File: src/rtl/hamming_encoder.sv
// Two-stage extended-Hamming (SECDED) encoder with valid/ready flow control on both sides.
// Optional error injection on the final codeword is enabled by defining HAMMING_ENCODER_ERR_INJECT_EN.
package gray_area_package;
  // Smallest r such that 2^r covers data bits, r parity bits and position 0.
  function automatic int hamming_address_width(input int data_width);
    int res;
    res = 0;
    for (int r = 1; r < 16; r++)
      if (res == 0 && (1 << r) >= data_width + r + 1) res = r;
    return res;
  endfunction
endpackage

module hamming_encoder #(
  parameter  int DATA_WIDTH = 26,
  localparam int ADDR_WIDTH = gray_area_package::hamming_address_width(DATA_WIDTH),
  localparam int CODE_WIDTH = DATA_WIDTH + ADDR_WIDTH + 1
) (
  input  logic                          clk,
  input  logic                          rst_n,
  input  logic                          in_valid,
  output logic                          in_ready,
  input  logic [DATA_WIDTH-1:0]         in_data,
`ifdef HAMMING_ENCODER_ERR_INJECT_EN
  input  logic                          inj_en,
  input  logic [$clog2(CODE_WIDTH)-1:0] inj_pos,
`endif
  output logic                          out_valid,
  input  logic                          out_ready,
  output logic [CODE_WIDTH-1:0]         out_code
);

  // Data positions covered by parity bit p_k (power-of-two positions excluded).
  function automatic logic [CODE_WIDTH-1:1] par_mask(input int k);
    logic [CODE_WIDTH-1:1] m;
    m = '0;
    for (int q = 3; q < CODE_WIDTH; q++)
      if (((q >> k) & 1) == 1 && (q & (q - 1)) != 0) m[q] = 1'b1;
    return m;
  endfunction

  logic [CODE_WIDTH-1:1] w_scat;
  logic [CODE_WIDTH-1:1] w_s1_d;
  logic [CODE_WIDTH-1:0] w_s2_code;
  logic                  w_s1_load;
  logic                  w_s2_load;

  logic                  r_s1_vld;
  logic [CODE_WIDTH-1:1] r_s1_code;
  logic                  r_s2_vld;
  logic [CODE_WIDTH-1:0] r_out_code;

  // Non-power-of-two position q carries data bit q - clog2(q) - 1.
  for (genvar q = 1; q < CODE_WIDTH; q++) begin : g_pos
    if ((q & (q - 1)) == 0) begin : g_par
      assign w_scat[q] = 1'b0;
      assign w_s1_d[q] = ^(w_scat & par_mask($clog2(q)));
    end else begin : g_dat
      assign w_scat[q] = in_data[q - $clog2(q) - 1];
      assign w_s1_d[q] = w_scat[q];
    end
  end

  assign w_s2_load = !r_s2_vld || out_ready;
  assign w_s1_load = !r_s1_vld || w_s2_load;
  assign in_ready  = w_s1_load;
  assign out_valid = r_s2_vld;
  assign out_code  = r_out_code;

`ifdef HAMMING_ENCODER_ERR_INJECT_EN
  logic                          r_s1_inj_en;
  logic [$clog2(CODE_WIDTH)-1:0] r_s1_inj_pos;
  logic [CODE_WIDTH-1:0]         w_inj_mask;

  always_ff @(posedge clk)
    if (w_s1_load && in_valid) begin
      r_s1_inj_en  <= inj_en;
      r_s1_inj_pos <= inj_pos;
    end

  // Positions beyond the codeword are silently ignored.
  assign w_inj_mask = (r_s1_inj_en && int'(r_s1_inj_pos) < CODE_WIDTH) ?
                      (CODE_WIDTH'(1) << r_s1_inj_pos) : '0;
  assign w_s2_code  = {r_s1_code, ^r_s1_code} ^ w_inj_mask;
`else
  assign w_s2_code  = {r_s1_code, ^r_s1_code};
`endif

  always_ff @(posedge clk)
    if (w_s1_load && in_valid) r_s1_code <= w_s1_d;

  always_ff @(posedge clk or negedge rst_n) begin
    if (!rst_n) begin
      r_s1_vld   <= 1'b0;
      r_s2_vld   <= 1'b0;
      r_out_code <= '0;
    end else begin
      if (w_s1_load) r_s1_vld <= in_valid;
      if (w_s2_load) begin
        r_s2_vld <= r_s1_vld;
        if (r_s1_vld) r_out_code <= w_s2_code;
      end
    end
  end

endmodule

File: config.mk
export PLATFORM = ihp-sg13g2
export DESIGN_NAME = hamming_encoder
export DESIGN_NICKNAME = d
export VERILOG_FILES = /design/src/rtl/hamming_encoder.sv
export SDC_FILE = /design/constraint.sdc
export NUM_CORES = 1
export LEC_CHECK = 0
export ABC_CLOCK_PERIOD_IN_PS = 1850
export BUFFER_PORTS_ARGS = -buffer_cell sg13g2_buf_1
export CORE_ASPECT_RATIO = 1.2
export CORE_UTILIZATION = 30
export DETAILED_ROUTE_END_ITERATION = 10
export GPL_TIMING_DRIVEN = 1
export PLACE_DENSITY_LB_ADDON = 0.1
export SKIP_CTS_REPAIR_TIMING = 1
export SYNTH_ARGS = -nofsm -noshare
export SYNTH_HDL_FRONTEND = slang
export SYNTH_SLANG_ARGS = --single-unit
File: constraint.sdc
create_clock -name clk -period 1.85 [get_ports clk]
set_clock_uncertainty 0.15 [all_clocks]
set_input_delay 0.2775 -clock clk [delete_from_list [all_inputs] [get_ports clk]]
set_output_delay 0.2775 -clock clk [all_outputs]
set_load 0.05 [all_outputs]
# After elaboration in Yosys (flattened, before gate mapping)
# Cells that the tools add are included.
# classes
n_addsub,0
div_mod_pow,0
order_cmp,0
bitwise,0
shifts,0
reduce_logical,12
mux,0
mul,0
eq_ne,0
# op_table
op,n
parity 31 bit,6
logical NOT 1 bit,2
logical OR 1 bit,2
AND reduction 2 bit,1
logical AND 1 bit,1
# totals
output_inout_bits,34
in_bits,30
n_memories,0
mem_bits_ro,0
register_bits,65
mem_bits_rw,0
latch_bits,0
word_cells,16

# Depth between registers and ports, before layout
# Gate-level depths: netlist of the first run.
# depth
depth_word,4
depth_mapped,6
ltp_nobuf,6

# Least setup slack after synthesis of the first run
# OpenSTA, ideal clock, no wires.
# synth_path
kind,reg-to-reg
startpoint,"register r_s2_vld, in the netlist out_valid"
endpoint,register r_s1_code[14] (netlist name)
arrival_time_ps,1383
required_time_ps,1578
synth_period_minus_slack_ps,1655
path_slack_ps,195
path_buffers,2
path_stages_with_launch,6
setup_ps,122
cell_sequence,dfrbpq_1 nand3b_1 nand2_1 buf_2 buf_2 mux2_1
# synth_via
elab_chain_len,4
# synth_rtl
item,line,text
start: declaration,50,logic r_s2_vld;
start signal: assignment,100,r_s2_vld <= r_s1_vld;
logical NOT 1 bit,64,assign w_s2_load = !r_s2_vld || out_ready;
logical OR 1 bit,64,
logical OR 1 bit,65,assign w_s1_load = !r_s1_vld || w_s2_load;
named net in_ready,22,"output logic in_ready,"
logical AND 1 bit,90,if (w_s1_load && in_valid) r_s1_code <= w_s1_d;
end signal: assignment,90,
end: declaration,49,logic [CODE_WIDTH-1:1] r_s1_code;
# The timed path passes the listed nets, and every way through them passes these cells.
# A chain may end at the register's enable or synchronous reset.

# Worst setup path after layout of the first run
# layout_path
startpoint,input in_valid
endpoint,register r_s1_code[23] (netlist name)
# layout_via
elab_chain_len,1
# layout_rtl
item,line,text
start: declaration,21,"input logic in_valid,"
logical AND 1 bit,90,
# No other way between the ends.

==> metrics.log, run 1 <==
[metrics] clock root buffer master: sg13g2_buf_8
[metrics] weighted congestion reported at the end of routability-driven placement: 0.501
[metrics] unrepaired setup endpoints after global routing: false
[metrics] max-slew headroom at the worst pin: 87.9%
[metrics] CTS H-tree lvls: 4
[metrics] final hold vios: 0
[metrics] via count of the first global-routing pass: 2136
[metrics] TritonCTS clock tree: built
[metrics] Worst path top cell family by delay: buffers and inverters
[metrics] Hold WS: 0.0505 ns
[metrics] layout overhead on the synthesized area: 28.7%
[metrics] launch instance of the worst register-to-register path: r_s1_code[7]
[metrics] detailed-route wire length per cell: 28.7 um
[metrics] register area share after synthesis: 57.3%
[metrics] via density per instance: 5.09
[metrics] result of the run: finished, violations left
[metrics] Setup-failing EPs final: 0
[metrics] dominant cell type by area after synthesis: sg13g2_dfrbpq_1
[metrics] global-route wire length before repair: 16000 um
[metrics] global router's overall resource usage: 5.30%
[metrics] Hold Crit Class: primary input to flop
[metrics] largest net degree at the start of global routing: 17
[metrics] Slowest cell on crit path: sg13g2_dlygate4sd3_1
[metrics] pins over their fanout limit: 1
[metrics] post-detailed-route DRC marker count: 0
[metrics] violated checks: max-fanout violations
[metrics] count of input and output buffers: 63
[metrics] Inserted Clock Buffers: 17
[metrics] number of detailed-route iterations in the first pass: 4
[metrics] placement-stage cell area: 0.00630 mm2
[metrics] horizontal extent of the die: 159 um
[metrics] max-capacitance violation count: 0
[metrics] top fanout value on the critical path: 8
[metrics] share of final-layout standard cells stronger than drive strength 1: 6.39%
[metrics] VDD IR-drop max: 11.6 mV
[metrics] GRT Residual Overflow: 0
[metrics] Avg Synthesized Cell Area: 24.7 um2
[metrics] Final min period: 1.27 ns
[metrics] sort of element at the start of the critical path: primary input
[metrics] register bit total from synthesis: 65
[metrics] vias post-DR: 1833
[metrics] initial antenna violation count: 0
[metrics] number of ports placed on the die boundary: 64
[metrics] maximum buffer depth of the clock tree: 2
[metrics] number of instances in the synthesized netlist: 225
[metrics] hold wc startpoint: in_data[11]
[metrics] logic depth of the worst register-to-register path: 6
[metrics] Pins Over Slew Limit: 0
[metrics] Starting Density: 30.4%
[metrics] fraction of the core area covered by cells at the end of the flow: 39.2%
[metrics] class of the most critical setup path: primary input to flop
[metrics] total inserted antenna cells: 0
[metrics] R2R Path End: out_code[0]
[metrics] number of buffer and inverter stages on the critical path: 3
[metrics] chain of cells forming the critical path: dlygate4sd3_1, buf_1, nand2_1, buf_2, mux2_1
[metrics] most area-consuming cells after synthesis: sg13g2_dfrbpq_1, sg13g2_mux2_1, sg13g2_xnor2_1
[metrics] data required time at the worst endpoint: 1.88 ns
[metrics] stage delay of the slowest cell on the critical path: 0.34 ns
[metrics] Routed Wire Length: 10300 um
[metrics] fin nets: 377
[metrics] Die Outline Area: 0.0293 mm2
[metrics] terminating pin of the worst hold path: r_s1_code[17]
[metrics] final worst-path cycle share: 68.4%
[metrics] synthesized cell area: 0.00556 mm2
[metrics] setup slack on the worst flop-to-flop path: 0.63 ns
[metrics] final total negative setup slack: 0 ns
[metrics] distinct cell type count after synthesis: 12
[metrics] final instance area: 0.00715 mm2
[metrics] clock latency at the later pin of the worst-skew pair: 0.30 ns
[metrics] WHS Path Cells: 2
[metrics] vertical die dimension: 184 um
[metrics] worst endpoint data arrival time: 1.29 ns
[metrics] power per standard cell area: 789 mW/mm2
[metrics] post-placement cell count: 327
[metrics] placed wire-length estimate after detailed placement: 8230 um
[metrics] initial detailed-routing violation count: 85
[metrics] number of nets with antenna violations after routing: 0
[metrics] Max Clock Freq: 0.790 GHz
[metrics] type of destination of the critical path: flop
[metrics] number of core rows: 39
[metrics] Sinks on Clock Net: 65
[metrics] slew at the pin closest to its max-slew limit: 0.304 ns
[metrics] share of the synthesized area in the top cell type: 57.3%
[metrics] Tapcells: 0
[metrics] number of warnings issued by yosys: 1
[metrics] clock-pin slew of the registers on the worst-case setup and hold paths: 0.03 ns
[metrics] leakage power: 741 nW
[metrics] post-layout instance count excluding filler cells: 360
[metrics] Core Region: 0.0183 mm2
## Yosys cell counts, drive strengths merged
master  number
tiehi        1
nand3b       1
dfrbpq      65
nand2        8
xor2        12
buf          7
mux2        57
xnor2       65
nand2b       3
o21ai        6
## registers in the layout (all words and copies together), names as in the netlist
| name | flops |
|---|---|
| r_s1_vld | 1 |
| out_valid | 1 |
| out_code | 32 |
| r_s1_code | 31 |
## where the power goes
group	internal (mW)	switching [mW]
Clock	1.32	0.531
Combinational	0.549	0.759
Sequential	2.34	0.149
Total	4.20	1.44
## how the worst max path moves through the flow
stage	start	end	slack, ns	cells after the start
floorplan	out_valid	r_s1_code[14]	0.19	5
global placement	in_data[25]	r_s1_code[8]	0.28	7
detailed placement	in_data[25]	r_s1_code[8]	0.32	7
CTS	out_valid	in_ready	0.57	2
global route	r_s1_code[7]	out_code[0]	0.49	6
finish	in_valid	r_s1_code[23]	0.58	5
## layout by cell type, fill, tap and decap left out
cell | Yosys | routed
sg13g2_nand2_1 | 8 | 8
sg13g2_inv_1 | 0 | 15
sg13g2_mux2_2 | 1 | 1
sg13g2_buf_4 | 0 | 1
sg13g2_buf_16 | 0 | 16
sg13g2_dfrbpq_1 | 65 | 65
sg13g2_nand3b_1 | 1 | 1
sg13g2_o21ai_1 | 6 | 6
sg13g2_xor2_1 | 12 | 12
sg13g2_nand2b_1 | 3 | 3
sg13g2_dlygate4sd3_1 | 0 | 1
sg13g2_buf_8 | 0 | 1
sg13g2_buf_1 | 3 | 74
sg13g2_tiehi | 1 | 31
sg13g2_mux2_1 | 56 | 56
sg13g2_xnor2_1 | 65 | 65
sg13g2_buf_2 | 4 | 4
## cells by family after synthesis
group	count (synthesis)	synth area share, %
DFF	65	57.3
AOI/OAI and AO/OA	6	0.980
and+or+nand+nor	12	1.76
other	1	0.131
muxes	57	18.6
xor gates and xnor gates	77	20.1
buffers and inverters	7	1.05
## cell type report
class | instances | area, um2
clock buffers | 17 | 749
clock inverters | 15 | 81.6
fillers | 1130 | 11100
multi-input cells | 152 | 2310
flip-flops and latches | 65 | 3180
tie cells | 31 | 225
repair buffers | 80 | 604
## layer usage
| layer | wire length (um) | global-route usage, % | vias up |
|---|---|---|---|
| Metal2 | 5480 | 13.2 | 794 |
| Metal5 | 0 | 0 | - |
| Metal3 | 4860 | 8.63 | 2 |
| Metal1 | - | - | 1037 |
| Metal4 | 1 | 0 | 0 |
## per-stage QoR
| stage | power, mW | worst slack [ns] |
|---|---|---|
| after CTS | 5.73 | 0.566 |
| after detailed placement | 3.86 | 0.317 |
| after floorplan | 3.50 | 0.195 |
| after global placement | 3.86 | 0.284 |
| final | 5.64 | 0.585 |
| after global routing | 5.92 | 0.490 |
(Power assumes the default switching activity.)
==> run 2: changes to the inputs <==
--- a/config.mk
+++ b/config.mk
@@ -5,7 +5,7 @@
 export SDC_FILE = /design/constraint.sdc
 export NUM_CORES = 1
 export LEC_CHECK = 0
-export ABC_CLOCK_PERIOD_IN_PS = 1850
+export ABC_CLOCK_PERIOD_IN_PS = 1270
 export BUFFER_PORTS_ARGS = -buffer_cell sg13g2_buf_1
 export CORE_ASPECT_RATIO = 1.2
 export CORE_UTILIZATION = 30
==> constraint.sdc (replaced) <==
create_clock -name clk -period 1.27 [get_ports clk]
set_clock_uncertainty 0.15 [all_clocks]
set_input_delay 0.1905 -clock clk [delete_from_list [all_inputs] [get_ports clk]]
set_output_delay 0.1905 -clock clk [all_outputs]
set_load 0.05 [all_outputs]
==> run 2 against run 1 <==
- the flow finishes with violations (negative hold slack, max-fanout violations)
- sequential share of layout area shrank 2.9 points
- via count grew 6.2%
- critical path depth shrank 3
- count of clock-buffer cells in the layout is the same
- routed wire length shrank 0.56%
- first-iteration DRC count shrank 42%
- critical path type is now flop to output pin
- critical endpoint is now in_ready
==> metrics.log, run 2 (synthesis results as in run 1) <==
[metrics] leakage power: 716 nW (-3.4%)
[metrics] terminating pin of the worst hold path: r_s1_vld
[metrics] setup slack on the worst flop-to-flop path: 0.10 ns (-0.53 ns)
[metrics] final total negative setup slack: 0 ns (unchanged)
[metrics] fin nets: 420 (+11%)
[metrics] logic depth of the worst register-to-register path: 6 (unchanged)
[metrics] Hold WS: -0.00147 ns (-0.0520 ns)
[metrics] sequential cell area in the final layout: 0.00319 mm2 (+0.23%)
[metrics] placed wire-length estimate after detailed placement: 8270 um (+0.53%)
[metrics] Inserted Clock Buffers: 17 (unchanged)
[metrics] sort of element at the start of the critical path: flop
[metrics] post-detailed-route DRC marker count: 0 (unchanged)
[metrics] Tapcells: 0 (unchanged)
[metrics] count of input and output buffers: 63 (unchanged)
[metrics] Final min period: 1.17 ns
[metrics] violated checks: negative hold slack, max-fanout violations
[metrics] max-slew headroom at the worst pin: 91.0% (+3.1 points)
[metrics] layout overhead on the synthesized area: 38.0%
[metrics] Hold Crit Class: primary input to flop
[metrics] number of ports placed on the die boundary: 64 (unchanged)
[metrics] fill cell total of the finished layout: 1114 (-1.4%)
[metrics] class of the most critical setup path: flop to output pin
[metrics] Pins Over Slew Limit: 0 (unchanged)
[metrics] initial detailed-routing violation count: 49 (-42%)
[metrics] GRT Residual Overflow: 0 (unchanged)
[metrics] top fanout value on the critical path: 3 (-5)
[metrics] VDD IR-drop max: 23.5 mV (+100%)
[metrics] final hold vios: 1 (+1)
[metrics] power per standard cell area: 1080 mW/mm2 (+37%)
[metrics] data required time at the worst endpoint: 0.93 ns (-0.95 ns)
[metrics] max-capacitance violation count: 0 (unchanged)
[metrics] clock root buffer master: sg13g2_buf_8
[metrics] commonest non-fill, non-tap cells in the layout: sg13g2_buf_1, sg13g2_xnor2_1, sg13g2_dfrbpq_1
[metrics] via density per instance: 4.83 (-5.2%)
[metrics] initial antenna violation count: 0 (unchanged)
[metrics] detailed-route wire length per cell: 25.5 um (-11%)
[metrics] Max Clock Freq: 0.857 GHz
[metrics] weighted congestion reported at the end of routability-driven placement: 0.515 (+3.0%)
[metrics] type of destination of the critical path: output pin
[metrics] Slowest cell on crit path: sg13g2_buf_1
[metrics] largest net degree at the start of global routing: 17 (unchanged)
[metrics] total inserted antenna cells: 0 (unchanged)
[metrics] chain of cells forming the critical path: nand3b_1, buf_1
[metrics] global router's overall resource usage: 5.10% (-0.21 points)
[metrics] Die Outline Area: 0.0293 mm2 (unchanged)
[metrics] clock latency at the later pin of the worst-skew pair: 0.30 ns (about the same)
[metrics] result of the run: finished, violations left
[metrics] share of final-layout standard cells stronger than drive strength 1: 8.68% (+2.3 points)
[metrics] vertical die dimension: 184 um (unchanged)
[metrics] Core Region: 0.0183 mm2 (unchanged)
[metrics] Routed Wire Length: 10300 um (-0.56%)
[metrics] number of detailed-route iterations in the first pass: 3 (-1)
[metrics] via count of the first global-routing pass: 2257 (+5.7%)
[metrics] R2R Path End: out_code[0]
[metrics] final worst-path cycle share: 91.9%
[metrics] hold wc startpoint: out_ready
[metrics] number of core rows: 39 (unchanged)
[metrics] unrepaired setup endpoints after global routing: false
[metrics] number of nets with antenna violations after routing: 0 (unchanged)
[metrics] slew at the pin closest to its max-slew limit: 0.227 ns (-0.0774 ns)
[metrics] most common cell after layout, fill and taps aside: sg13g2_buf_1
[metrics] Largest register FFs: 32 (unchanged)
[metrics] Sinks on Clock Net: 65 (unchanged)
[metrics] stage delay of the slowest cell on the critical path: 0.21 ns (-0.13 ns)
[metrics] maximum buffer depth of the clock tree: 2 (unchanged)
[metrics] Starting Density: 30.4% (unchanged)
[metrics] launch instance of the worst register-to-register path: r_s1_code[26]
[metrics] vias post-DR: 1946 (+6.2%)
[metrics] global-route wire length before repair: 15500 um (-3.1%)
[metrics] worst endpoint data arrival time: 0.83 ns (-0.46 ns)
[metrics] horizontal extent of the die: 159 um (unchanged)
[metrics] area taken by multi-input logic gates: 0.00231 mm2 (unchanged)
[metrics] Setup-failing EPs final: 0 (unchanged)
[metrics] CTS H-tree lvls: 4 (unchanged)
[metrics] power after layout: 8.30 mW (+47%)
[metrics] clock-pin slew of the registers on the worst-case setup and hold paths: 0.03 ns (about the same)
[metrics] TritonCTS clock tree: built
[metrics] pins over their fanout limit: 1 (unchanged)
[metrics] WHS Path Cells: 3 (+1)
## run 2: cell types whose count changed in the layout (fill, tap and decap cells not counted), sizes merged
cell,before,now
buf,96,125
dlygate4sd3,1,15
## run 2: cell type report
| cell class | instances | area share, % |
|---|---|---|
| flip-flops and latches | 65 | 41.6 |
| repair buffers | 123 | 14.5 |
| clock inverters | 15 | 1.06 |
| tie cells | 31 | 2.93 |
| clock buffers | 17 | 9.77 |
| multi-input cells | 152 | 30.1 |
## run 2: power by group
group          switching [mW]  internal [mW]  total, mW
sequential              0.178           3.41       3.59
clock                   0.770           1.92       2.69
combinational            1.14          0.884       2.02
## run 2: metal layers
| layer | track usage [%] | routed length, um |
|---|---|---|
| Metal4 | 0 | 10 |
| Metal2 | 12.9 | 5740 |
| Metal3 | 8.14 | 4530 |
| Metal5 | 0 | 0 |
## run 2: worst max-delay path by stage
stage | from | slack [ns] | to | cells past startpoint
after detailed placement | in_data[23] | -0.12 | r_s1_code[16] | 7
after CTS | r_s1_code[11] | 0.02 | out_code[0] | 6
final | r_s1_vld | 0.10 | in_ready | 2
after floorplan | out_valid | -0.16 | r_s1_code[14] | 5
after global placement | in_data[23] | -0.13 | r_s1_code[16] | 7
after global routing | r_s1_code[15] | 0.0003 | out_code[0] | 6
## run 2: stage by stage
step                cells  util [%]  cell area (um2)  setup WS (ns)  hold slack [ns]
CTS                   387      40.6             7410         0.0250          -0.0973
detailed placement    355      36.0             6580         -0.120            0.130
global route          403      42.0             7670       0.000281          0.00634
finish                403      42.0             7670          0.103         -0.00147
global placement      355      36.0             6580         -0.130            0.125
floorplan             255         -             5860         -0.164            0.124
## run 2: critical path, delay by kind of cell, from the launching register on
| family | cells | cell delay, ns |
|---|---|---|
| flip-flops | 1 | 0.19 |
| buffers and inverters | 1 | 0.21 |
| AND/OR/NAND/NOR | 1 | 0.13 |
